## src/rtl/bit_serial_alu_pkg.sv

```systemverilog
// Shared types for the bit-serial ALU: operation modes and controller states.
package bit_serial_alu_pkg;

    typedef enum logic [1:0] {
        MODE_ADD  = 2'b00,
        MODE_SUB  = 2'b01,
        MODE_CMP  = 2'b10,
        MODE_RSVD = 2'b11
    } mode_t;

    typedef enum logic [1:0] {
        S_IDLE = 2'b00,
        S_RUN  = 2'b01,
        S_DONE = 2'b10
    } state_t;

endpackage

```

## src/rtl/bit_serial_alu_slice.sv

```systemverilog
// One-bit cascade cell: full-adder sum/carry, transparent for the cascade when disabled.
module bsa_slice (
    input  logic en,
    input  logic x,
    input  logic y,
    input  logic k_in,
    output logic u,
    output logic k_out
);

    assign u     = en ? (x ^ y ^ k_in) : 1'b0;
    assign k_out = en ? ((x & y) | (x & k_in) | (y & k_in)) : k_in;

endmodule

```

## src/rtl/bit_serial_alu.sv

```systemverilog
// Bit-serial add/sub/compare engine: one operand bit per clock, LSB first,
// cascade bit carried in r_k between cycles.
//
// state  | meaning
// S_IDLE | waiting for start; results held
// S_RUN  | one bit per enabled cycle, WIDTH bits total
// S_DONE | one-cycle done pulse, flags valid
module bit_serial_alu #(
    parameter int WIDTH = 8,
    parameter int CNT_W = $clog2(WIDTH)
) (
    input  logic             clk,
    input  logic             rst,
    input  logic             start,
    input  logic             en,
    input  logic [1:0]       mode,
    input  logic [WIDTH-1:0] x,
    input  logic [WIDTH-1:0] y,
    input  logic             k_in,
    output logic             busy,
    output logic             done,
    output logic [WIDTH-1:0] u,
    output logic             k_out,
    output logic             eq,
    output logic             gt
);
    import bit_serial_alu_pkg::*;

    localparam logic [CNT_W-1:0] LAST = CNT_W'(WIDTH - 1);

    state_t           r_state;
    mode_t            r_mode;
    logic [WIDTH-1:0] r_x;
    logic [WIDTH-1:0] r_y;
    logic [WIDTH-1:0] r_u;
    logic [CNT_W-1:0] r_cnt;
    logic             r_k;
    logic             r_busy;
    logic             r_done;
    logic             r_k_out;
    logic             r_eq;
    logic             r_gt;

    logic             w_slice_en;
    logic             w_sum;
    logic             w_carry;
    logic [WIDTH-1:0] w_u_next;
    logic             w_inv_y;

    assign w_slice_en = (r_state == S_RUN) && en;
    assign w_u_next   = {w_sum, r_u[WIDTH-1:1]};
    assign w_inv_y    = (mode == MODE_SUB) || (mode == MODE_CMP);

    bsa_slice u_slice (
        .en    (w_slice_en),
        .x     (r_x[0]),
        .y     (r_y[0]),
        .k_in  (r_k),
        .u     (w_sum),
        .k_out (w_carry)
    );

    always_ff @(posedge clk or posedge rst) begin
        if (rst) begin
            r_state <= S_IDLE;
            r_mode  <= MODE_ADD;
            r_x     <= '0;
            r_y     <= '0;
            r_u     <= '0;
            r_cnt   <= '0;
            r_k     <= 1'b0;
            r_busy  <= 1'b0;
            r_done  <= 1'b0;
            r_k_out <= 1'b0;
            r_eq    <= 1'b0;
            r_gt    <= 1'b0;
        end else begin
            case (r_state)
                S_IDLE: begin
                    if (start) begin
                        r_x     <= x;
                        r_y     <= w_inv_y ? ~y : y;
                        r_mode  <= mode_t'(mode);
                        r_cnt   <= '0;
                        r_busy  <= 1'b1;
                        r_state <= S_RUN;
                        // Subtraction runs as x + ~y + carry, so borrow-in enters inverted.
                        case (mode_t'(mode))
                            MODE_SUB: r_k <= ~k_in;
                            MODE_CMP: r_k <= 1'b1;
                            default:  r_k <= k_in;
                        endcase
                    end
                end
                S_RUN: begin
                    if (en) begin
                        r_x   <= r_x >> 1;
                        r_y   <= r_y >> 1;
                        r_u   <= w_u_next;
                        r_k   <= w_carry;
                        r_cnt <= r_cnt + CNT_W'(1);
                        if (r_cnt == LAST) begin
                            r_state <= S_DONE;
                            r_done  <= 1'b1;
                            case (r_mode)
                                MODE_SUB: begin
                                    r_k_out <= ~w_carry;
                                    r_eq    <= 1'b0;
                                    r_gt    <= 1'b0;
                                end
                                MODE_CMP: begin
                                    r_k_out <= ~w_carry;
                                    r_eq    <= (w_u_next == '0);
                                    r_gt    <= w_carry && (w_u_next != '0);
                                end
                                default: begin
                                    r_k_out <= w_carry;
                                    r_eq    <= 1'b0;
                                    r_gt    <= 1'b0;
                                end
                            endcase
                        end
                    end
                end
                S_DONE: begin
                    r_done  <= 1'b0;
                    r_busy  <= 1'b0;
                    r_state <= S_IDLE;
                end
                default: begin
                    r_done  <= 1'b0;
                    r_busy  <= 1'b0;
                    r_state <= S_IDLE;
                end
            endcase
        end
    end

    assign busy  = r_busy;
    assign done  = r_done;
    assign u     = r_u;
    assign k_out = r_k_out;
    assign eq    = r_eq;
    assign gt    = r_gt;

endmodule

```

## config.mk

```make
export PLATFORM = ihp-sg13g2
export DESIGN_NAME = bit_serial_alu
export DESIGN_NICKNAME = d
export VERILOG_FILES = /design/src/rtl/bit_serial_alu_pkg.sv /design/src/rtl/bit_serial_alu_slice.sv /design/src/rtl/bit_serial_alu.sv
export SDC_FILE = /design/constraint.sdc
export NUM_CORES = 1
export LEC_CHECK = 0
export BUFFER_PORTS_ARGS = -buffer_cell sg13g2_buf_2
export CORE_MARGIN = 18
export CORE_UTILIZATION = 54
export CTS_BUF_LIST = sg13g2_buf_16
export CTS_CLUSTER_SIZE = 5
export DETAILED_ROUTE_END_ITERATION = 6
export PLACE_DENSITY = 0.88
export SLEW_MARGIN = 40
export SYNTH_ARGS = -nofsm -noshare
export SYNTH_HDL_FRONTEND = slang
export SYNTH_SLANG_ARGS = --single-unit
export TNS_END_PERCENT = 5
```

## constraint.sdc

```tcl
create_clock -name clk -period 1.3 [get_ports clk]
set_input_delay 0.13 -clock clk [delete_from_list [all_inputs] [get_ports clk]]
set_output_delay 0.13 -clock clk [all_outputs]
set_load 0.1 [all_outputs]
```

==> impl_metrics.csv, run 1 <==
group,metric,value,unit
clocking,cts-root-buf,"buf_16",
hold_path,min_path_type,"in2reg",
final_layout,stdcell_area,3870,um^2
timing,whs,0.162,ns
setup_path,crit_path_end_kind,"register",
synthesis,synth_commonest_cells,"37 x dfrbpq_1, 18 x nand2_1, 16 x o21ai_1, 14 x mux2_1, 13 x a22oi_1",
global_route,grt_pass1_vias,1263,
timing,tightest_slew,0.275,ns
route,drt-pass1-iter-count,4,
synthesis,yosysWarnings,1,
floorplanning,start_util,0.574,
synthesis,synthFlopType,"dfrbpq_1",
final_layout,area.growth.synth_to_final,24.6,%
synthesis,synth_top_area_share,0.583,
clocking,clock-sinks,37,
route,viasPerCell,6.08,
final_layout,post_layout_nonfiller_instances,211,
timing,hold_viol_final,0,
clocking,cts_hold_buf,0,
clocking,cts_resized,0,
clocking,cts-root-to-sink-buffers,2,
place,dpl_cell_area,3450,um^2
route,wl,5230,um
floorplanning,pin_count,36,
setup_path,cp.arrival,1.19,ns
final_layout,fin_nets,233,
timing,setup_tns,0,ns
timing,drv_fanout,0,
synthesis,ys_ff_latch,37,
synthesis,syn_nets,181,
power_and_ir_drop,ir_drop,10.2,mV
timing,fin_crit_sh,0.896,
global_route,grt_pass1_wl,8240,um
timing,slew_violations,0,
timing,clock_skew,0.00363,ns
clocking,clock_latency,0.16,ns
floorplanning,core-area,5410,um^2
final_layout,drive_gt1_frac,0.213,
timing,rsz0062_at_grt,"no",
synthesis,syn_area,3110,um^2
setup_path,crit_type,"reg2reg",
outcome,status,"completed",
clocking,postCtsSetupBuffers,0,
final_layout,diodes,0,
place,dpl.hpwl,4130,um
place,dp_cells,199,
clocking,clk_pin_slew,0.02,ns
timing,slew_headroom,0.890,
route,post_drt_wl_per_cell,24.8,um
floorplanning,chipHeight,112,um
synthesis,syn_inst,158,
synthesis,synth.avg_cell_area,19.7,um^2
synthesis,synth_top_cell_by_area,"dfrbpq_1",
place,place.gp.congestion,0.486,
global_route,overflow,0,
clocking,cts_made_buffers,9,
timing,finalSetupViolCount,0,
global_route,grt_start_max_net_pins,9,
setup_path,start_kind,"register",
setup_path,path_max_fanout,8,
power_and_ir_drop,power.density,1380,nW/um^2
floorplanning,dieWidth,112,um
floorplanning,tap_cells,0,
clocking,cts_tree,"built",
route,drcViolationCount,0,
run,maxCapViolations,0,
route,detail-route-antenna-nets,0,
synthesis,synth_most_common_cell,"dfrbpq_1",
clocking,cts_max_level,3,
floorplanning,rows,19,
synthesis,synth_top_cells_by_area,"dfrbpq_1 58%, mux2_1 8.2%, o21ai_1 4.7%",
route,first_iter_violations,73,
global_route,gr-usage-all-layers,0.0617,
timing,post-route-min-period,1.17,ns
floorplanning,dieArea,12500,um^2
setup_path,worstPathRequired,1.33,ns
timing,fmax,0.858,GHz
synthesis,synthDistinctLibCells,25,
place,portBuffers,35,
synthesis,synth_seq_area_share,0.583,
global_route,antenna_found_initial,0,
route,vias,1282,
power_and_ir_drop,p_leak,128,nW
-- cells in the final DEF, fill, tap and decap left out, types with 3 or more instances in the layout --
cell      count
a21oi_1       6
a22oi_1      13
buf_1        14
buf_16        9
buf_2        35
dfrbpq_1     37
inv_1        10
mux2_1       14
nand2_1      18
nand2b_1      3
nor2_1        6
o21ai_1      16
xnor2_1       5
xor2_1        8
-- kinds of logic (layout without fill, tap and decap cells) --
family                    count (synthesis)  in the layout  synth area share
and+or+nand+nor                          43             43             0.122
buffers and inverters                    15             68            0.0380
DFF                                      37             37             0.583
AOI/OAI and AO/OA                        36             36             0.114
xor gates and xnor gates                 13             13            0.0607
muxes                                    14             14            0.0817
-- state kept, by name, summed over array words and instances (netlist names) --
| name | count |
|---|---|
| eq | 1 |
| r_y | 8 |
| r_state | 2 |
| r_k | 1 |
| r_mode | 2 |
| r_cnt | 3 |
| r_x | 8 |
| k_out | 1 |
| busy | 1 |
| u | 8 |
| gt | 1 |
| done | 1 |
-- final timing paths --
check / end / cells past startpoint / from / slack, ns
max: gt / 5 / r_state[0] / 0.13
min: r_x[6] / 3 / x[6] / 0.16
max reg2reg: gt / 5 / r_state[0] / 0.13
min reg2reg: r_x[6] / 2 / r_x[6] / 0.29
max in group asynchronous: gt / 3 / rst / 0.72
min in group asynchronous: r_cnt[0] / 2 / rst / 0.28
-- stage by stage --
step,total power [mW],setup WS (ns),utilization
floorplan,3.61,0.178,-
global placement,3.90,0.223,0.637
detailed placement,3.97,0.160,0.637
CTS,5.37,0.144,0.715
global route,5.55,0.0293,0.715
finish,5.33,0.135,0.715
-- worst max-delay path, cell delays in order, from the launching register on --
cell	delay, ns
dfrbpq_1	0.21
nor2b_2	0.17
and2_1	0.20
and4_1	0.28
nand4_1	0.12
o21ai_1	0.06
-- layer usage --
layer	global-route usage	vias to the layer above	wire [um]
Metal5	0	-	0
Metal2	0.164	570	2830
Metal1	-	684	-
Metal4	0	0	131
Metal3	0.0919	28	2270
-- cell type report --
| cell class | count | area [um^2] |
|---|---|---|
| clock buffers | 9 | 408 |
| clock inverters | 3 | 16.3 |
| fillers | 232 | 1540 |
| inverters | 7 | 38.1 |
| multi-input cells | 106 | 1180 |
| flip-flops and latches | 37 | 1810 |
| repair buffers | 49 | 419 |
-- report_power, final --
part / internal [mW] / switching, mW / total [mW]
Sequential: 2.20 / 0.235 / 2.44
Clock: 1.01 / 0.369 / 1.38
Combinational: 0.491 / 1.02 / 1.52
Total: 3.70 / 1.63 / 5.33
No activity file was read; power rests on OpenSTA's default activity.
==> run 2, diff against run 1 <==
CORE_UTILIZATION = 60   (was 54)
CTS_BUF_LIST = sg13g2_buf_2   (was sg13g2_buf_16)
PLACE_DENSITY = 0.95   (was 0.88)
clock period = 1.4 ns   (was 1.3 ns; I/O delays follow)
==> run 2 against run 1 <==
Compared with the run above:
- clock power down 74%
- worst setup slack better by 0.091 ns
- final cell count up 0.47%
- via count up 4.4%
- core utilization up 1.5 points
- die area down 6.8%
- sequential power down 8%
- global-route usage up 1.1 points
- maximum frequency down 0.77%
- routed wire length up 4.9%
- clock skew up 0.0094 ns
- critical path type unchanged
- critical endpoint unchanged
- highest routed layer unchanged
==> impl_metrics.csv, run 2 (synthesis gave the netlist of run 1 again) <==
group,metric,value,unit
clocking,cts_max_level,3,
power_and_ir_drop,ir_drop,7.16,mV
timing,post-route-min-period,1.17,ns
global_route,grt_start_max_net_pins,9,
power_and_ir_drop,p_leak,103,nW
final_layout,multi_input_area,1180,um^2
clocking,clock-sinks,37,
floorplanning,dieArea,11700,um^2
final_layout,post_layout_nonfiller_instances,212,
route,drt-pass1-iter-count,4,
global_route,overflow,0,
final_layout,drive_gt1_frac,0.222,
floorplanning,core-area,4870,um^2
hold_path,min_path_type,"in2reg",
place,dpl_cell_area,3460,um^2
route,post_drt_wl_per_cell,25.9,um
setup_path,cp.arrival,1.28,ns
timing,tightest_slew,0.283,ns
clocking,cts_tree,"built",
timing,slew_headroom,0.887,
timing,clock_skew,0.0130,ns
final_layout,most-common-layout-cells,"46 x buf_2, 37 x dfrbpq_1, 18 x nand2_1, 16 x o21ai_1, 14 x mux2_1",
place,portBuffers,35,
clocking,clock_latency,0.24,ns
final_layout,fin_nets,234,
place,dp_cells,200,
setup_path,start_kind,"register",
place,place.gp.congestion,0.492,
power_and_ir_drop,seq_power_share,0.557,
power_and_ir_drop,combinationalPowerShare,0.354,
route,drcViolationCount,0,
timing,setup_tns,0,ns
timing,finalSetupViolCount,0,
clocking,cts-root-buf,"buf_2",
floorplanning,tap_cells,0,
setup_path,crit_path_end_kind,"register",
floorplanning,chipHeight,108,um
route,vias,1338,
setup_path,rrSetupSlack,0.23,ns
power_and_ir_drop,swShare,0.352,
final_layout,diodes,0,
final_layout,fillerInstances,218,
route,detail-route-antenna-nets,0,
timing,whs,0.0932,ns
global_route,grt_pass1_wl,8780,um
timing,drv_fanout,0,
route,wl,5490,um
floorplanning,dieWidth,108,um
clocking,cts-root-to-sink-buffers,2,
setup_path,worstPathRequired,1.51,ns
final_layout,seqCellArea,1810,um^2
clocking,cts_resized,0,
power_and_ir_drop,switchingPower,1.42,mW
setup_path,path_max_fanout,8,
timing,rsz0062_at_grt,"no",
final_layout,final_common_cell,"buf_2",
floorplanning,start_util,0.639,
setup_path,crit_type,"reg2reg",
clocking,cts_made_buffers,9,
timing,fin_crit_sh,0.839,
global_route,antenna_found_initial,0,
run,maxCapViolations,0,
floorplanning,rows,18,
global_route,gr-usage-all-layers,0.0728,
route,viasPerCell,6.31,
power_and_ir_drop,power.density,1140,nW/um^2
timing,hold_viol_final,0,
timing,slew_violations,0,
floorplanning,pin_count,36,
global_route,grt_pass1_vias,1377,
place,dpl.hpwl,4350,um
clocking,clk_pin_slew,0.06,ns
clocking,postCtsSetupBuffers,0,
route,first_iter_violations,111,
power_and_ir_drop,intPower,2.62,mW
power_and_ir_drop,clkPwrFrac,0.089,
outcome,status,"completed",
timing,fmax,0.852,GHz
final_layout,area.growth.synth_to_final,14.4,%
clocking,cts_hold_buf,0,
final_layout,stdcell_area,3560,um^2
## run 2: per-stage QoR
step	util	power (mW)	worst slack, ns
global route	0.731	4.24	0.143
finish	0.731	4.04	0.226
global placement	0.711	3.62	0.315
detailed placement	0.711	3.71	0.251
CTS	0.731	4.06	0.249
floorplan	-	3.36	0.278
## run 2: area by class of cell
| type | count | area share |
|---|---|---|
| clock buffers | 9 | 0.0230 |
| inverters | 7 | 0.0107 |
| repair buffers | 50 | 0.121 |
| multi-input cells | 106 | 0.331 |
| flip-flops and latches | 37 | 0.510 |
| clock inverters | 3 | 0.00459 |
## run 2: worst paths after layout
check | start | end | cells past startpoint
worst max-delay path | r_state[0] | gt | 5
worst min-delay path | x[0] | r_x[0] | 3
worst max register to register | r_state[0] | gt | 5
worst min register to register | r_x[2] | r_x[2] | 2
max in group asynchronous | rst | eq | 4
min in group asynchronous | rst | r_y[0] | 2
## run 2: power by group through the flow
stage,Sequential (mW),Combinational [mW],Clock [mW]
2_1_floorplan,2.78,0.577,0
3_3_place_gp,2.24,1.38,0
3_5_place_dp,2.27,1.43,0
4_1_cts,2.25,1.44,0.373
5_1_grt,2.29,1.53,0.423
6_report,2.25,1.43,0.360
## run 2: worst max-delay path, stage by stage (launching register included)
cell and delay [ns]:
dfrbpq_1 0.22, nor2b_2 0.16, and2_1 0.21, and4_1 0.28
nand4_1 0.12, o21ai_1 0.05
## run 2: per-layer routing
layer   vias up  wire, um  GRT usage
Metal1      687         -          -
Metal2      613      3010      0.197
Metal5        -         0          0
Metal3       38      2300      0.105
Metal4        0       173    0.00127
==> run 3, diff against run 2 <==
CORE_UTILIZATION = 56   (was 60)
PLACE_DENSITY = 0.91   (was 0.95)
clock period = 1.15 ns   (was 1.4 ns; I/O delays follow)
==> run 3 against run 2 <==
Compared with the run above:
- via count fell by 2.3%
- worst setup slack got worse by 0.15 ns
- final area is 1.6% higher
- hold slack worse by 0.038 ns
- largest power group unchanged
- highest routed layer unchanged
==> impl_metrics.csv, run 3 (synthesis gave the netlist of run 1 again) <==
group,metric,value,unit
outcome,status,"completed",
setup_path,slowest_delay,0.26,ns
setup_path,cp.arrival,1.21,ns
setup_path,ff2ff_path_depth,4,
floorplanning,start_util,0.585,
place,place.gp.congestion,0.491,
floorplanning,dieArea,12200,um^2
setup_path,crit_family,"buffers and inverters",
place,portBuffers,35,
route,first_iter_violations,97,
hold_path,hold_start,"x[5]",
final_layout,drive_gt1_frac,0.235,
setup_path,worstPathRequired,1.28,ns
setup_path,crit_type,"reg2reg",
clocking,cts_max_level,3,
timing,finalSetupViolCount,0,
setup_path,crit_chain,"nand3b_1 > buf_1 > buf_1 > mux2_1",
power_and_ir_drop,p_leak,126,nW
clocking,cts-root-buf,"buf_2",
floorplanning,chipHeight,111,um
power_and_ir_drop,power.density,1370,nW/um^2
setup_path,r2r_end,"u[2]",
timing,slew_headroom,0.896,
timing,clock_skew,0.0114,ns
timing,tightest_slew,0.260,ns
timing,post-route-min-period,1.08,ns
setup_path,path_common_cell,"buf_1",
global_route,overflow,0,
final_layout,multi_input_area,1180,um^2
route,drcViolationCount,0,
clocking,cts_tree,"built",
route,viasPerCell,6.02,
route,detail-route-antenna-nets,0,
timing,fin_crit_sh,0.937,
setup_path,start_kind,"register",
route,wl_metal2,2980,um
hold_path,worstHoldEndpoint,"r_x[5]",
route,vias,1307,
setup_path,path_max_fanout,8,
route,drt-pass1-iter-count,4,
place,dpl_cell_area,3490,um^2
place,dpl.hpwl,4150,um
route,post_drt_wl_per_cell,24.5,um
timing,fmax,0.928,GHz
route,dr_wl_metal4,114,um
setup_path,r2r_start,"r_state[1]",
setup_path,rrSetupSlack,0.07,ns
final_layout,stdcell_area,3610,um^2
clocking,clock-sinks,37,
setup_path,slowest_stage,"dfrbpq_1",
global_route,antenna_found_initial,0,
setup_path,crit_path_start,"r_state[1]",
global_route,grt_pass1_wl,8540,um
run,maxCapViolations,0,
floorplanning,dieWidth,111,um
setup_path,cp.buffers_inverters,2,
timing,whs,0.0552,ns
clocking,clock_latency,0.25,ns
timing,slew_violations,0,
final_layout,seqCellArea,1810,um^2
setup_path,crit_path_end_kind,"register",
final_layout,final_common_cell,"buf_2",
clocking,cts_hold_buf,0,
clocking,cts-root-to-sink-buffers,2,
floorplanning,core-area,5310,um^2
global_route,grt_start_max_net_pins,9,
floorplanning,tap_cells,0,
clocking,clk_pin_slew,0.06,ns
hold_path,min_path_type,"in2reg",
final_layout,diodes,0,
final_layout,area.growth.synth_to_final,16.3,%
power_and_ir_drop,ir_drop,6.12,mV
timing,drv_fanout,0,
global_route,grt_pass1_vias,1337,
final_layout,most-common-layout-cells,"48 x buf_2, 37 x dfrbpq_1, 18 x nand2_1, 16 x o21ai_1, 15 x buf_1",
route,metal3_length,2210,um
hold_path,min_delay_path_depth,3,
timing,hold_viol_final,0,
floorplanning,pin_count,36,
global_route,gr-usage-all-layers,0.0651,
floorplanning,rows,19,
route,wl,5310,um
clocking,cts_made_buffers,9,
final_layout,fin_nets,239,
final_layout,fillerInstances,262,
[run 3: changes by cell type in the layout (fill, tap and decap cells not counted), sizes merged]
| cell | previous run | this run |
|---|---|---|
| buf | 59 | 64 |
[run 3: worst reg2reg max path: cells and delay by family (launching register included)]
family / cells / stage delay, ns
DFF: 1 / 0.26
muxes: 1 / 0.21
buffers and inverters: 2 / 0.36
and+or+nand+nor: 1 / 0.13
[run 3: per-stage QoR]
| stage | setup TNS, ns | util | instances | worst slack, ns | power, mW |
|---|---|---|---|---|---|
| floorplan | 0 | - | 158 | 0.0279 | 4.09 |
| global placement | 0 | 0.658 | 202 | 0.135 | 4.42 |
| detailed placement | 0 | 0.658 | 202 | 0.0511 | 4.51 |
| CTS | 0 | 0.676 | 214 | 0.0369 | 4.94 |
| global route | -0.00439 | 0.681 | 217 | -0.00439 | 5.17 |
| finish | 0 | 0.681 | 217 | 0.0729 | 4.94 |
[run 3: layout make-up]
class,count,area share
multi-input combinational,106,0.326
clock inverter,3,0.00452
clock buffer,9,0.0226
sequential,37,0.502
inverter,7,0.0105
timing repair buffer,55,0.135
[run 3: how the worst max path moves through the flow]
stage	slack [ns]	end	depth (start not counted)
6_report	0.07	u[2]	4
5_1_grt	-0.004	r_x[7]	7
4_1_cts	0.04	r_y[6]	6
3_5_place_dp	0.05	r_y[6]	6
3_3_place_gp	0.13	r_y[6]	6
2_1_floorplan	0.03	eq	5
[run 3: power breakdown]
| group | internal (mW) | switching [mW] |
|---|---|---|
| clock | 0.161 | 0.275 |
| combinational | 0.581 | 1.18 |
| sequential | 2.47 | 0.263 |
[run 3: repair_timing]
action,CTS,global route
gates resized for setup,0,2
setup buffers,0,3
endpoints found under the setup margin,0,14
[run 3: per-layer routing]
layer | track usage | part of all wire | vias to the layer above
Metal1 | - | - | 698
Metal2 | 0.184 | 0.56 | 581
Metal3 | 0.0890 | 0.42 | 28
Metal4 | 0 | 0.021 | 0
Metal5 | 0 | 0 | -
